[src/rtl/pl_reset_seq.sv]
// ---------------------------------------------------------------------------
// pl_reset_seq
//
// Reset sequencer running on pl_clk0. It waits for the clock sources to lock,
// debounces the combined lock status, then releases the mclk-domain reset
// request first and the clk-domain reset request a fixed gap later. If a lock
// is lost after release, both requests are re-asserted, the loss is counted
// and the sequence starts again from the TCXO wait.
//
// Ports:
//   clk           pl_clk0
//   reset         asynchronous active-high reset (inverted pl_reset_n)
//   sys_reset     synchronous software restart request (level)
//   tcxo_req      1 = TCXO PLL lock is required, 0 = tcxo_locked is ignored
//   tcxo_locked   TCXO PLL lock (already synchronised)
//   clk_locked    clk ClkWiz lock (already synchronised)
//   mclk_locked   mclk ClkWiz lock (already synchronised)
//   clear_status  single-cycle pulse clearing timeout and loss_count
//   reset_req     clk-domain reset request, high = hold in reset
//   mreset_req    mclk-domain reset request, high = hold in reset
//   ready         high only in RUN
//   state         current state encoding
//   timeout       sticky flag: a WAIT state ran for TIMEOUT_CYCLES
//   loss_count    saturating count of lock losses after release
// ---------------------------------------------------------------------------
module pl_reset_seq #(
    parameter int STABLE_CYCLES  = 1000,
    parameter int GAP_CYCLES     = 16,
    parameter int TIMEOUT_CYCLES = 1000000,
    parameter int CNT_W          = 24
) (
    input  logic       clk,
    input  logic       reset,
    input  logic       sys_reset,
    input  logic       tcxo_req,
    input  logic       tcxo_locked,
    input  logic       clk_locked,
    input  logic       mclk_locked,
    input  logic       clear_status,
    output logic       reset_req,
    output logic       mreset_req,
    output logic       ready,
    output logic [2:0] state,
    output logic       timeout,
    output logic [7:0] loss_count
);

    localparam logic [2:0] S_IDLE      = 3'd0;
    localparam logic [2:0] S_WAIT_TCXO = 3'd1;
    localparam logic [2:0] S_WAIT_CLK  = 3'd2;
    localparam logic [2:0] S_STABLE    = 3'd3;
    localparam logic [2:0] S_REL_M     = 3'd4;
    localparam logic [2:0] S_RUN       = 3'd5;
    localparam logic [2:0] S_FAULT     = 3'd6;

    localparam logic [CNT_W-1:0] STABLE_LAST  = CNT_W'(STABLE_CYCLES - 1);
    localparam logic [CNT_W-1:0] GAP_LAST     = CNT_W'(GAP_CYCLES - 1);
    localparam logic [CNT_W-1:0] TIMEOUT_LAST = CNT_W'(TIMEOUT_CYCLES - 1);
    localparam logic [CNT_W-1:0] CNT_MAX      = {CNT_W{1'b1}};

    logic [2:0]       state_reg, state_next;
    logic [CNT_W-1:0] counter_reg, counter_next;
    logic             reset_req_reg, reset_req_next;
    logic             mreset_req_reg, mreset_req_next;
    logic             ready_reg, ready_next;
    logic             timeout_reg, timeout_next;
    logic [7:0]       loss_count_reg, loss_count_next;

    logic             tcxo_ok;
    logic             all_ok;
    logic [CNT_W-1:0] counter_inc;
    logic             timeout_event;
    logic             loss_event;

    assign tcxo_ok     = tcxo_locked | ~tcxo_req;
    assign all_ok      = tcxo_ok & clk_locked & mclk_locked;
    // Shared counter never wraps, so a long stall cannot re-arm the compare.
    assign counter_inc = (counter_reg == CNT_MAX) ? counter_reg
                                                  : counter_reg + CNT_W'(1);

    // State and output registers
    always_ff @(posedge clk or posedge reset) begin
        if (reset) begin
            state_reg      <= S_IDLE;
            counter_reg    <= '0;
            reset_req_reg  <= 1'b1;
            mreset_req_reg <= 1'b1;
            ready_reg      <= 1'b0;
            timeout_reg    <= 1'b0;
            loss_count_reg <= 8'd0;
        end else begin
            state_reg      <= state_next;
            counter_reg    <= counter_next;
            reset_req_reg  <= reset_req_next;
            mreset_req_reg <= mreset_req_next;
            ready_reg      <= ready_next;
            timeout_reg    <= timeout_next;
            loss_count_reg <= loss_count_next;
        end
    end

    // Next-state and counter logic
    always_comb begin
        state_next    = state_reg;
        counter_next  = counter_reg;
        timeout_event = 1'b0;
        loss_event    = 1'b0;
        if (sys_reset) begin
            state_next   = S_IDLE;
            counter_next = '0;
        end else begin
            case (state_reg)
                S_IDLE: begin
                    state_next   = S_WAIT_TCXO;
                    counter_next = '0;
                end
                S_WAIT_TCXO: begin
                    if (tcxo_ok) begin
                        state_next   = S_WAIT_CLK;
                        counter_next = '0;
                    end else begin
                        counter_next  = counter_inc;
                        timeout_event = (counter_reg == TIMEOUT_LAST);
                    end
                end
                S_WAIT_CLK: begin
                    if (all_ok) begin
                        state_next   = S_STABLE;
                        counter_next = '0;
                    end else begin
                        counter_next  = counter_inc;
                        timeout_event = (counter_reg == TIMEOUT_LAST);
                    end
                end
                S_STABLE: begin
                    // Drops before release restart the debounce; not counted as losses.
                    if (!tcxo_ok) begin
                        state_next   = S_WAIT_TCXO;
                        counter_next = '0;
                    end else if (!all_ok) begin
                        state_next   = S_WAIT_CLK;
                        counter_next = '0;
                    end else if (counter_reg == STABLE_LAST) begin
                        state_next   = S_REL_M;
                        counter_next = '0;
                    end else begin
                        counter_next = counter_inc;
                    end
                end
                S_REL_M: begin
                    if (!all_ok) begin
                        state_next   = S_FAULT;
                        counter_next = '0;
                        loss_event   = 1'b1;
                    end else if (counter_reg == GAP_LAST) begin
                        state_next   = S_RUN;
                        counter_next = '0;
                    end else begin
                        counter_next = counter_inc;
                    end
                end
                S_RUN: begin
                    if (!all_ok) begin
                        state_next   = S_FAULT;
                        counter_next = '0;
                        loss_event   = 1'b1;
                    end
                end
                S_FAULT: begin
                    state_next   = S_WAIT_TCXO;
                    counter_next = '0;
                end
                default: begin
                    state_next   = S_IDLE;
                    counter_next = '0;
                end
            endcase
        end
    end

    // Registered outputs are derived from the state being entered, so they
    // change on the same edge as the transition.
    always_comb begin
        reset_req_next  = (state_next != S_RUN);
        mreset_req_next = !((state_next == S_REL_M) || (state_next == S_RUN));
        ready_next      = (state_next == S_RUN);

        // Set/increment beats a coincident clear.
        if (timeout_event) begin
            timeout_next = 1'b1;
        end else if (clear_status) begin
            timeout_next = 1'b0;
        end else begin
            timeout_next = timeout_reg;
        end

        if (loss_event) begin
            loss_count_next = (loss_count_reg == 8'hFF) ? loss_count_reg
                                                        : loss_count_reg + 8'd1;
        end else if (clear_status) begin
            loss_count_next = 8'd0;
        end else begin
            loss_count_next = loss_count_reg;
        end
    end

    assign state      = state_reg;
    assign reset_req  = reset_req_reg;
    assign mreset_req = mreset_req_reg;
    assign ready      = ready_reg;
    assign timeout    = timeout_reg;
    assign loss_count = loss_count_reg;

endmodule

[config.mk]
export PLATFORM = asap7
export DESIGN_NAME = pl_reset_seq
export DESIGN_NICKNAME = d
export VERILOG_FILES = /design/src/rtl/pl_reset_seq.sv
export SDC_FILE = /design/constraint.sdc
export NUM_CORES = 1
export LEC_CHECK = 0
export BUFFER_PORTS_ARGS = -buffer_cell BUFx2_ASAP7_75t_R
export CAP_MARGIN = 5
export CORE_MARGIN = 3
export CORE_UTILIZATION = 65
export CORNER = TC
export CTS_CLUSTER_DIAMETER = 40
export DETAILED_ROUTE_END_ITERATION = 8
export PLACE_DENSITY = 0.88
export SLEW_MARGIN = 10
export SYNTH_ARGS = -nofsm -noshare
export SYNTH_HDL_FRONTEND = slang
export SYNTH_SLANG_ARGS = --single-unit
[constraint.sdc]
# times in ps, capacitances in fF
create_clock -name clk -period 593 [get_ports clk]
set_clock_uncertainty 10 [all_clocks]
set_input_delay 118.6 -clock clk [delete_from_list [all_inputs] [get_ports clk]]
set_output_delay 118.6 -clock clk [all_outputs]
set_load 3 [all_outputs]
[asap7_excerpts/config.mk]
# Excerpt of asap7/config.mk
# A value set with ?= is a default, which the design's own settings replace.
export DONT_USE_CELLS          = *x1p*_ASAP7* *xp*_ASAP7*
export DONT_USE_CELLS          += SDF* ICG*
export IO_PLACER_H             ?= M4
export IO_PLACER_V             ?= M5
export PLACE_DENSITY ?= 0.60
export MIN_ROUTING_LAYER       ?= M2
export MIN_CLK_ROUTING_LAYER   ?= M4
export MAX_ROUTING_LAYER       ?= M7
[asap7_excerpts/tech.lef]
# Excerpt of asap7/lef/asap7_tech_1x_201209.lef
LAYER M2
  TYPE ROUTING ;
  DIRECTION HORIZONTAL ;
  WIDTH 0.018 ;
  PITCH 0.045 0.036 ;
END M2
LAYER M3
  TYPE ROUTING ;
  DIRECTION VERTICAL ;
  PITCH 0.036 ;
  WIDTH 0.018 ;
END M3
LAYER M4
  TYPE ROUTING ;
  DIRECTION HORIZONTAL ;
  PITCH 0.048 ;
  WIDTH 0.024 ;
END M4
LAYER M5
  TYPE ROUTING ;
  DIRECTION VERTICAL ;
  PITCH 0.048 ;
  WIDTH 0.024 ;
END M5
LAYER M6
  TYPE ROUTING ;
  DIRECTION HORIZONTAL ;
  PITCH 0.064 ;
  WIDTH 0.032 ;
END M6
LAYER M7
  TYPE ROUTING ;
  DIRECTION VERTICAL ;
  PITCH 0.064 ;
  WIDTH 0.032 ;
  TYPE ROUTING ;
  DIRECTION VERTICAL ;
END M7
# Excerpt of asap7/lef/asap7sc7p5t_28_R_1x_220121a.lef
SITE asap7sc7p5t
  CLASS CORE ;
  SIZE 0.054 BY 0.270 ;
END asap7sc7p5t
[asap7_excerpts/setRC.tcl]
# Excerpt of asap7/setRC.tcl
# kohm/um and fF/um, for estimates until the routed wires are extracted.
set_layer_rc -layer M2 -resistance 4.62311E-02 -capacitance 1.84542E-01
set_layer_rc -layer M3 -resistance 3.63251E-02 -capacitance 1.53955E-01
set_layer_rc -layer M4 -resistance 2.03083E-02 -capacitance 1.89434E-01
set_layer_rc -layer M5 -resistance 1.93005E-02 -capacitance 1.71593E-01
set_layer_rc -layer M6 -resistance 1.18619E-02 -capacitance 1.76146E-01
set_layer_rc -layer M7 -resistance 1.25311E-02 -capacitance 1.47030E-01
set_wire_rc -signal -resistance 3.23151E-02 -capacitance 1.73323E-01
set_wire_rc -clock -resistance 5.13971E-02 -capacitance 1.44549E-01
[asap7_excerpts/cells.lib]
/* Parts of the Liberty data used for synthesis and timing (excerpt, values as in the source). It
   holds, for a selection of cell families, the type with the most instances after synthesis. Some
   cells of the worst setup path after layout are included. Delay tables are given for some arcs of
   that path. Where several tables fit an arc's edges, the slowest sets its delay; tables that set
   no delay on this path are left out. Units and nominal conditions, the same in each file, are
   given once. Everything else is left out. */
/* asap7/lib/NLDM/asap7sc7p5t_AO_RVT_TT_nldm_211120.lib.gz */
library (asap7sc7p5t_AO_RVT_TT_nldm_211120) {
  delay_model : table_lookup;
  capacitive_load_unit (1,ff);
  leakage_power_unit : "1pW";
  time_unit : "1ps";
  voltage_unit : "1V";
  nom_temperature : 25;
  nom_voltage : 0.7;
  operating_conditions (PVT_0P7V_25C) {
    process : 1;
    temperature : 25;
    voltage : 0.7;
  }
  lu_table_template (delay_template_7x7_x1) {
    variable_1 : input_net_transition;
    variable_2 : total_output_net_capacitance;
  }
  cell (AO211x2_ASAP7_75t_R) {
    area : 0.23328;
    pin (Y) {
      direction : output;
      function : "(A1 * A2) + (B) + (C)";
      timing () {
        related_pin : "C";
        timing_sense : positive_unate;
        timing_type : combinational;
        when : "(A1 * !A2 * !B)";
        cell_fall (delay_template_7x7_x1) {
          index_1 ("5, 10, 20, 40, 80, 160, 320");
          index_2 ("1.44, 2.88, 5.76, 11.52, 23.04, 46.08, 92.16");
          values ( \
            "22.6603, 26.131, 31.8664, 41.9471, 60.9759, 98.5076, 173.382", \
            "23.9031, 27.3672, 33.1034, 43.1881, 62.2196, 99.7522, 174.632", \
            "26.8414, 30.2974, 36.0272, 46.1284, 65.1685, 102.706, 177.586", \
            "32.0079, 35.5241, 41.3551, 51.4676, 70.5101, 108.064, 182.942", \
            "38.9008, 42.4693, 48.4103, 58.7387, 78.0809, 115.652, 190.515", \
            "47.9247, 51.7267, 57.8666, 68.2158, 87.5332, 125.424, 200.509", \
            "58.5354, 62.8666, 69.3987, 80.0241, 99.1772, 136.903, 212.167" \
          );
        }
      }
    }
    pin (A1) {
      direction : input;
      capacitance : 0.904652;
      rise_capacitance : 0.889725;
      fall_capacitance : 0.904652;
    }
    pin (A2) {
      direction : input;
      capacitance : 0.85239;
      rise_capacitance : 0.844793;
      fall_capacitance : 0.85239;
    }
    pin (B) {
      direction : input;
      capacitance : 0.820134;
      rise_capacitance : 0.806436;
      fall_capacitance : 0.820134;
    }
    pin (C) {
      direction : input;
      capacitance : 0.859869;
      rise_capacitance : 0.859869;
      fall_capacitance : 0.858046;
    }
  }
}
/* asap7/lib/NLDM/asap7sc7p5t_INVBUF_RVT_TT_nldm_220122.lib.gz */
library (asap7sc7p5t_INVBUF_RVT_TT_nldm_211120) {
  cell (INVx1_ASAP7_75t_R) {
    area : 0.04374;
    leakage_power () {
      value : 51.1588;
    }
    pin (Y) {
      direction : output;
      function : "!A";
    }
    pin (A) {
      direction : input;
      capacitance : 0.619928;
      rise_capacitance : 0.619928;
      fall_capacitance : 0.619647;
    }
  }
}
/* asap7/lib/NLDM/asap7sc7p5t_SEQ_RVT_TT_nldm_220123.lib */
library (asap7sc7p5t_SEQ_RVT_TT_nldm_220123) {
  cell (DFFASRHQNx1_ASAP7_75t_R) {
    area : 0.37908;
    leakage_power () {
      value : 288.555;
    }
    pin (QN) {
      direction : output;
      function : "IQN";
    }
    pin (CLK) {
      direction : input;
      capacitance : 0.462899;
      rise_capacitance : 0.462899;
      fall_capacitance : 0.461096;
    }
    pin (D) {
      direction : input;
      capacitance : 0.561679;
      rise_capacitance : 0.561679;
      fall_capacitance : 0.558755;
    }
    pin (RESETN) {
      direction : input;
      capacitance : 0.73979;
      rise_capacitance : 0.73979;
      fall_capacitance : 0.737324;
    }
    pin (SETN) {
      direction : input;
      capacitance : 1.07945;
      rise_capacitance : 1.07724;
      fall_capacitance : 1.07945;
    }
    ff (IQN,IQNN) {
      clear : "!SETN";
      clocked_on : "CLK";
      next_state : "!D";
      preset : "!RESETN";
    }
  }
}
/* asap7/lib/NLDM/asap7sc7p5t_SIMPLE_RVT_TT_nldm_211120.lib.gz */
library (asap7sc7p5t_SIMPLE_RVT_TT_nldm_211120) {
  lu_table_template (delay_template_7x7_x1) {
    variable_1 : input_net_transition;
    variable_2 : total_output_net_capacitance;
  }
  cell (AND2x2_ASAP7_75t_R) {
    area : 0.08748;
    leakage_power () {
      value : 149.786;
    }
    pin (Y) {
      direction : output;
      function : "(A * B)";
    }
    pin (A) {
      direction : input;
      capacitance : 0.483326;
      rise_capacitance : 0.483326;
      fall_capacitance : 0.470103;
    }
    pin (B) {
      direction : input;
      capacitance : 0.526322;
      rise_capacitance : 0.526025;
      fall_capacitance : 0.526322;
    }
  }
  cell (AND4x2_ASAP7_75t_R) {
    area : 0.11664;
    pin (Y) {
      direction : output;
      function : "(A * B * C * D)";
      timing () {
        related_pin : "A";
        timing_sense : positive_unate;
        timing_type : combinational;
        cell_rise (delay_template_7x7_x1) {
          index_1 ("5, 10, 20, 40, 80, 160, 320");
          index_2 ("1.44, 2.88, 5.76, 11.52, 23.04, 46.08, 92.16");
          values ( \
            "32.781, 37.4793, 45.1791, 58.1731, 81.8767, 127.812, 219.11", \
            "33.7858, 38.5448, 46.2172, 59.23, 82.975, 128.907, 220.199", \
            "36.3414, 41.0881, 48.7521, 61.7787, 85.5139, 131.456, 222.754", \
            "42.2259, 46.9299, 54.574, 67.6223, 91.3509, 137.3, 228.606", \
            "51.1728, 55.9796, 63.7898, 76.9806, 100.775, 146.751, 238.056", \
            "64.2386, 69.2081, 76.9927, 90.1852, 114.16, 160.396, 251.738", \
            "82.1692, 87.5364, 95.6727, 108.818, 132.772, 179.23, 271.212" \
          );
        }
      }
    }
    pin (A) {
      direction : input;
      capacitance : 0.594102;
      rise_capacitance : 0.593134;
      fall_capacitance : 0.594102;
    }
    pin (B) {
      direction : input;
      capacitance : 0.551155;
      rise_capacitance : 0.551155;
      fall_capacitance : 0.540222;
    }
    pin (C) {
      direction : input;
      capacitance : 0.548683;
      rise_capacitance : 0.548683;
      fall_capacitance : 0.536434;
    }
    pin (D) {
      direction : input;
      capacitance : 0.565816;
      rise_capacitance : 0.565816;
      fall_capacitance : 0.553128;
    }
  }
  cell (NAND2x1_ASAP7_75t_R) {
    area : 0.08748;
    leakage_power () {
      value : 91.2355;
    }
    pin (Y) {
      direction : output;
      function : "(!A) + (!B)";
    }
    pin (A) {
      direction : input;
      capacitance : 0.990183;
      rise_capacitance : 0.990183;
      fall_capacitance : 0.953971;
    }
    pin (B) {
      direction : input;
      capacitance : 0.990331;
      rise_capacitance : 0.988843;
      fall_capacitance : 0.990331;
    }
  }
  cell (OR3x1_ASAP7_75t_R) {
    area : 0.08748;
    leakage_power () {
      value : 98.7865;
    }
    pin (Y) {
      direction : output;
      function : "(A) + (B) + (C)";
    }
    pin (A) {
      direction : input;
      capacitance : 0.591509;
      rise_capacitance : 0.591509;
      fall_capacitance : 0.589412;
    }
    pin (B) {
      direction : input;
      capacitance : 0.553062;
      rise_capacitance : 0.541743;
      fall_capacitance : 0.553062;
    }
    pin (C) {
      direction : input;
      capacitance : 0.553348;
      rise_capacitance : 0.540973;
      fall_capacitance : 0.553348;
    }
  }
}
# Word-level counts from Yosys, hierarchy flattened

Index checks and enable logic that the tools add are counted.

Register bits after elaboration: 39
Bits of input ports: 8
Word-level logic and storage cells: 70
Output and inout port bits: 15

Bitwise logic cells: 4
Equality and inequality tests: 16
$add $sub $neg: 2
Reductions and logical operators: 8
Mux-type cells: 33

Operator list:

| cell                                            | number |
|---|---|
| 2-to-1 mux 24 bit                               | 10 |
| case mux 24 bit (5 select lines)                | 1 |
| 2-to-1 mux 3 bit                                | 9 |
| adder 24 x 1 -> 24 bit, second input constant   | 1 |
| == test 24 x 10 -> 1 bit, second input constant | 1 |
| == test 24 x 20 -> 1 bit, second input constant | 1 |
| == test 24 bit, second input constant           | 1 |
| == test 24 x 4 -> 1 bit, second input constant  | 1 |
| 2-to-1 mux 8 bit                                | 3 |
| case mux 3 bit (6 select lines)                 | 1 |
| == test 3 bit, second input constant            | 5 |
| adder 8 x 1 -> 8 bit, second input constant     | 1 |
| == test 8 bit, second input constant            | 1 |
| 2-to-1 mux 1 bit                                | 8 |
| == test 3 x 2 -> 1 bit, second input constant   | 2 |
| != test 3 bit, second input constant            | 2 |
| nonzero test 2 bit                              | 2 |
| OR reduction 2 bit                              | 2 |
| == test 3 x 1 -> 1 bit, second input constant   | 1 |
| zero test 3 bit                                 | 1 |
| AND 1 bit                                       | 2 |
| != test 2 bit, second input constant            | 1 |
| case mux 1 bit (2 select lines)                 | 1 |
| AND reduction 2 bit                             | 1 |
| other kinds (4)                                 | 4 |

# Depth between registers and ports, before layout

Depth in word-level cells: 11
Gate-level depth with buffers: 8

# Worst setup path after synthesis

No wires, ideal clock.

Path kind: input to register
From: input sys_reset
To: register counter_reg[20]
Stages on the path: 7
Library setup time: 18.7 ps
Arrival time: 322.3 ps
Setup slack: 242.0 ps
Required time: 564.3 ps
Path through: BUFx3 > OR4x2 > OA21x2 > BUFx2 > NAND2x1 > XOR2x2 > AND2x2

Longest elaborated chain between the ends: 1
Elaborated cells between the ends (all ways): 2
Classes of those cells: 1 x eq/ne; 1 x mux

RTL lines:

| item                                                                | line | RTL |
|---|---|---|
| start, declared                                                     | 34   | `input logic sys_reset,` |
| != test 3 bit (no source line) or 2-to-1 mux 24 bit (tied branches) | -    |  |
| end signal, assigned                                                | 93   | `counter_reg <= counter_next;` |
| end, declared                                                       | 62   | `logic [CNT_W-1:0] counter_reg, counter_next;` |

Parallel ways exist; a longest one is shown, timed or not.
A chain may end at the register's enable or synchronous reset.

# Worst setup path in the final report

From: register counter_reg[20]
To: register counter_reg[3]

Longest elaborated chain between the ends: 7
Elaborated cells between the ends (all ways): 13
Classes of those cells: 3 x eq/ne; 10 x mux

RTL lines:

| item                                 | line | RTL |
|---|---|---|
| == test 24 bit                       | 78   | `assign counter_inc = (counter_reg == CNT_MAX) ? counter_reg` |
| 2-to-1 mux 24 bit                    | 78   |  |
| 2-to-1 mux 24 bit                    | 143  | `end else if (counter_reg == STABLE_LAST) begin` |
| 2-to-1 mux 24 bit                    | 140  | `end else if (!all_ok) begin` |
| 2-to-1 mux 24 bit                    | 137  | `if (!tcxo_ok) begin` |
| case mux 24 bit (5 select lines) (*) | 112  | `case (state_reg)` |
| 2-to-1 mux 24 bit (*)                | 108  | `if (sys_reset) begin` |

Every way passes the cells marked *; elsewhere a longest branch is shown, timed or not.

# The excerpt's cells in the synthesized netlist

Instances and area:

| cell             | number | total area (sq um) |
|---|---|---|
| INVx1            | 40     | 1.750 |
| DFFASRHQNx1      | 39     | 14.784 |
| AND2x2           | 22     | 1.925 |
| NAND2x1          | 16     | 1.400 |
| OR3x1            | 16     | 1.400 |
| AND4x2           | 3      | 0.350 |
| AO211x2          | 1      | 0.233 |
| other types (33) | 140    | 15.688 |
| all cells        | 277    | 37.529 |

# Slew, load and delay along the final worst setup path

Extracted parasitics: loads include the wires, and delays are computed at the effective capacitance, not at the whole load.

Path kind: register to register
Launch clock arrival: 52.8 ps

Arc by arc:

| cell        | pins      | edge in and out | input wire delay (ps) | input transition (ps) | output load (fF) | cell delay (ps) |
|---|---|---|---|---|---|---|
| DFFASRHQNx1 | CLK -> QN | rise -> rise    | 0.0                   | 34.1                  | 5.39             | 85.9 |
| AND4x2      | A -> Y    | rise -> rise    | 0.4                   | 62.3                  | 2.90             | 51.9 |
| NAND3x1     | A -> Y    | rise -> fall    | 0.3                   | 24.4                  | 1.35             | 13.7 |
| OR5x1       | C -> Y    | fall -> fall    | 0.2                   | 17.1                  | 2.27             | 54.2 |
| AND5x1      | E -> Y    | fall -> fall    | 0.2                   | 28.0                  | 1.12             | 32.6 |
| AO211x2     | C -> Y    | fall -> fall    | 0.1                   | 12.5                  | 15.46            | 48.9 |
| OA211x2     | C -> Y    | fall -> fall    | 2.0                   | 62.1                  | 0.67             | 55.5 |

Arrival time: 398.7 ps
Required time: 631.5 ps
Setup slack: 232.8 ps

==> results.md <==
- **most common cell after layout, fill and taps aside** INVx1
- **floorplan die height** 13.6 um
- **commonest cells after routing, fill and taps aside** 40 x INVx1, 39 x DFFASRHQNx1, 39 x TIEHIx1, 28 x BUFx2, 22 x AND2x2
- **share of the cycle needed by the critical path after routing** 0.608
- **first-iteration detailed-routing DRC count** 36
- **worst setup path class** reg2reg
- **first-pass GRT wire length** 1160 um
- **max_slew headroom** 0.550
- **CP cell instances** AND4x2 -> NAND3x1 -> OR5x1 -> AND5x1 -> AO211x2 -> OA211x2
- **Worst-Skew Late Latency** 53 ps
- **flip-flop count of the largest register after layout** 24
- **sequential cell area fraction in the yosys report** 0.394
- **minimum period implied by the final worst setup slack** 360 ps
- **unique cell type count in the Yosys netlist** 40
- **Internal Pwr Total** 0.0000753 W
- **number of maximum-capacitance violations** 0
- **number of standard-cell rows in the floorplan** 27
- **area of the placeable core** 55.1 um^2
- **share of flip-flops with an asynchronous set or reset** 1.00
- **data arrival time of the worst path** 399 ps
- **power per standard cell area** 2720 mW/mm^2
- **Static Leak** 32.5 nW
- **post-cts resize count** 0
- **Worst-Margin Slew** 144 ps
- **Total Die Area** 185 um^2
- **net switching component of the power** 0.0000397 W
- **number of top-level design ports** 23
- **Avg Inst Size Synth** 0.135 um^2
- **area share of the largest cell type after synthesis** 0.394
- **flip-flop and latch count after synthesis** 39
- **capturing element type of the critical path** flip-flop
- **final RePlAce weighted congestion** 0.569
- **number of hold violations in the final report** 0
- **setup repair after global routing missed its margin** false
- **kind of launch point of the worst setup path** flip-flop
- **library cell with the largest summed area after synthesis** DFFASRHQNx1
- **setup slack of the critical path after layout** 233 ps
- **switching part of the total** 0.345
- **critical-path maximum fanout** 23
- **post-placement setup slack** 198 ps
- **TNS Setup** 0 ps
- **outcome** complete, no violations
- **Buffers & Inverters on Critical Path** 0
- **number of antenna repair diodes** 0
- **starting utilization of the core area** 0.681
- **fin nets** 344
- **number of buffer cells added on primary ports** 22
- **post-route antenna net violation count** 0
- **total clock buffers created by CTS** 5
- **routed length per instance** 1.77 um
- **setup repair bufs after CTS** 0
- **maximum number of pins on one net before global-route repair** 24
- **share of post-route cells with drive strength above 1** 0.294
- **fraction of power consumed by the clock network** 0.395
- **classification of the worst-slack hold path** reg2reg
- **Final setup violation count** 0
- **number of fillers in the final layout** 297
- **number of global-route vias before repair** 2453
- **clock tree from TritonCTS** done
- **final global-route overflow total** 0
- **multi-input combinational cell area** 19.9 um^2
- **number of remaining DRC errors** 0
- **Detail Placement HPWL** 528 um
- **first-pass iteration count of the detailed router** 4
- **Post-synth top flop** DFFASRHQNx1
- **highest clock rate** 2.78 GHz
- **Max Slew Vio Count** 0
- **root buffer cell** BUFx2
- **main area contributors after synthesis** DFFASRHQNx1 39%, AND2x2 5.1%, INVx1 4.7%
- **Slowest-stage cell, CP** DFFASRHQNx1
- **family with the most delay on the worst path** simple AND/OR/NAND/NOR gates
- **total power after layout** 0.000115 W
- **area of the mapped netlist** 37.5 um^2
- **die width** 13.6 um
- **area of all sequential standard cells** 14.8 um^2
- **routed via count** 2739
- **yosys synthesis warning count** 1
- **Worst path max stage delay** 86 ps
- **combinational share of power** 0.184
- **Worst EP required** 631 ps
- **routed wire length** 692 um
- **register share of total power** 0.421
- **deepest level of the CTS H-tree** 2
- **clock input transition at the sequential cells of the worst setup and hold paths** 34 ps
- **synthesis-to-finish area growth** 12.6%
- **hold buffer count at CTS** 0
- **via count normalized by instance count** 7.01
- **combined global-route utilization of all metal layers** 0.0466
- **TritonCTS sink count** 39
- **worst-case clock buffer depth** 2
- **VDD IR-drop max** 1050 uV
- **Syn Inst Count** 277
per-layer routing:
metal  part of all wire  track usage  wire length (um)
M7                    0            0                 0
M6                    0            0                 0
M5                0.020      0.00840                14
M4                0.088       0.0117                61
M3                 0.50       0.0957               349
M2                 0.38        0.108               266
stage by stage:
step                 util  instance area (um^2)  std cells  hold WS [ps]
finish              0.767                  42.3        391          52.9
global route        0.767                  42.3        391          55.5
CTS                 0.767                  42.3        391          52.4
detailed placement  0.753                  41.5        383          54.2
global placement    0.753                  41.5        383          50.3
floorplan               -                  39.2        315          47.8
worst paths after layout:
path	end	slack, ps	depth (start not counted)	from
setup / recovery	counter_reg[3]	233	6	counter_reg[20]
hold / removal	loss_count[7]	53	1	loss_count[7]
setup reg to reg	counter_reg[3]	233	6	counter_reg[20]
hold reg to reg	loss_count[7]	53	1	loss_count[7]
max in group asynchronous	mreset_req	360	3	reset
min in group asynchronous	counter_reg[20]	83	2	reset
final cells by class:
cell class,count,share of cell area
Multi-Input combinational cell,187,0.471
Sequential cell,39,0.350
Tap cell,54,0.0373
Tie cell,39,0.0404
Clock buffer,8,0.0186
Timing Repair Buffer,23,0.0400
Inverter,41,0.0428
synthesized netlist by cell type (4+ instances only):
master,n
NAND2x1,16
OAI21x1,5
OR2x2,4
INVx1,40
NOR2x1,10
OR4x1,10
AO21x1,8
AND2x2,22
AND3x1,13
OA21x2,11
XNOR2x2,10
OR3x1,16
OA211x2,8
DFFASRHQNx1,39
AND4x1,15
AOI21x1,5
AND5x1,5
BUFx3,4
power by group through the flow:
stage	Combinational [W]	Sequential [W]	Clock (W)
after detailed placement	0.0000210	0.0000500	0
after floorplan	0.0000195	0.0000491	0
final	0.0000211	0.0000484	0.0000455
after global routing	0.0000224	0.0000485	0.0000486
after global placement	0.0000208	0.0000501	0
after CTS	0.0000211	0.0000484	0.0000462
logic make-up (layout without fill, tap and decap cells):
logic type,Yosys count,count (layout),synth area share
AOI/OAI and AO/OA,48,48,0.148
xor gates and xnor gates,14,14,0.0610
buffers and inverters,50,72,0.0742
DFF,39,39,0.394
other,1,39,0.00117
and+or+nand+nor,125,125,0.322
Power figures use the tool's default switching activity.
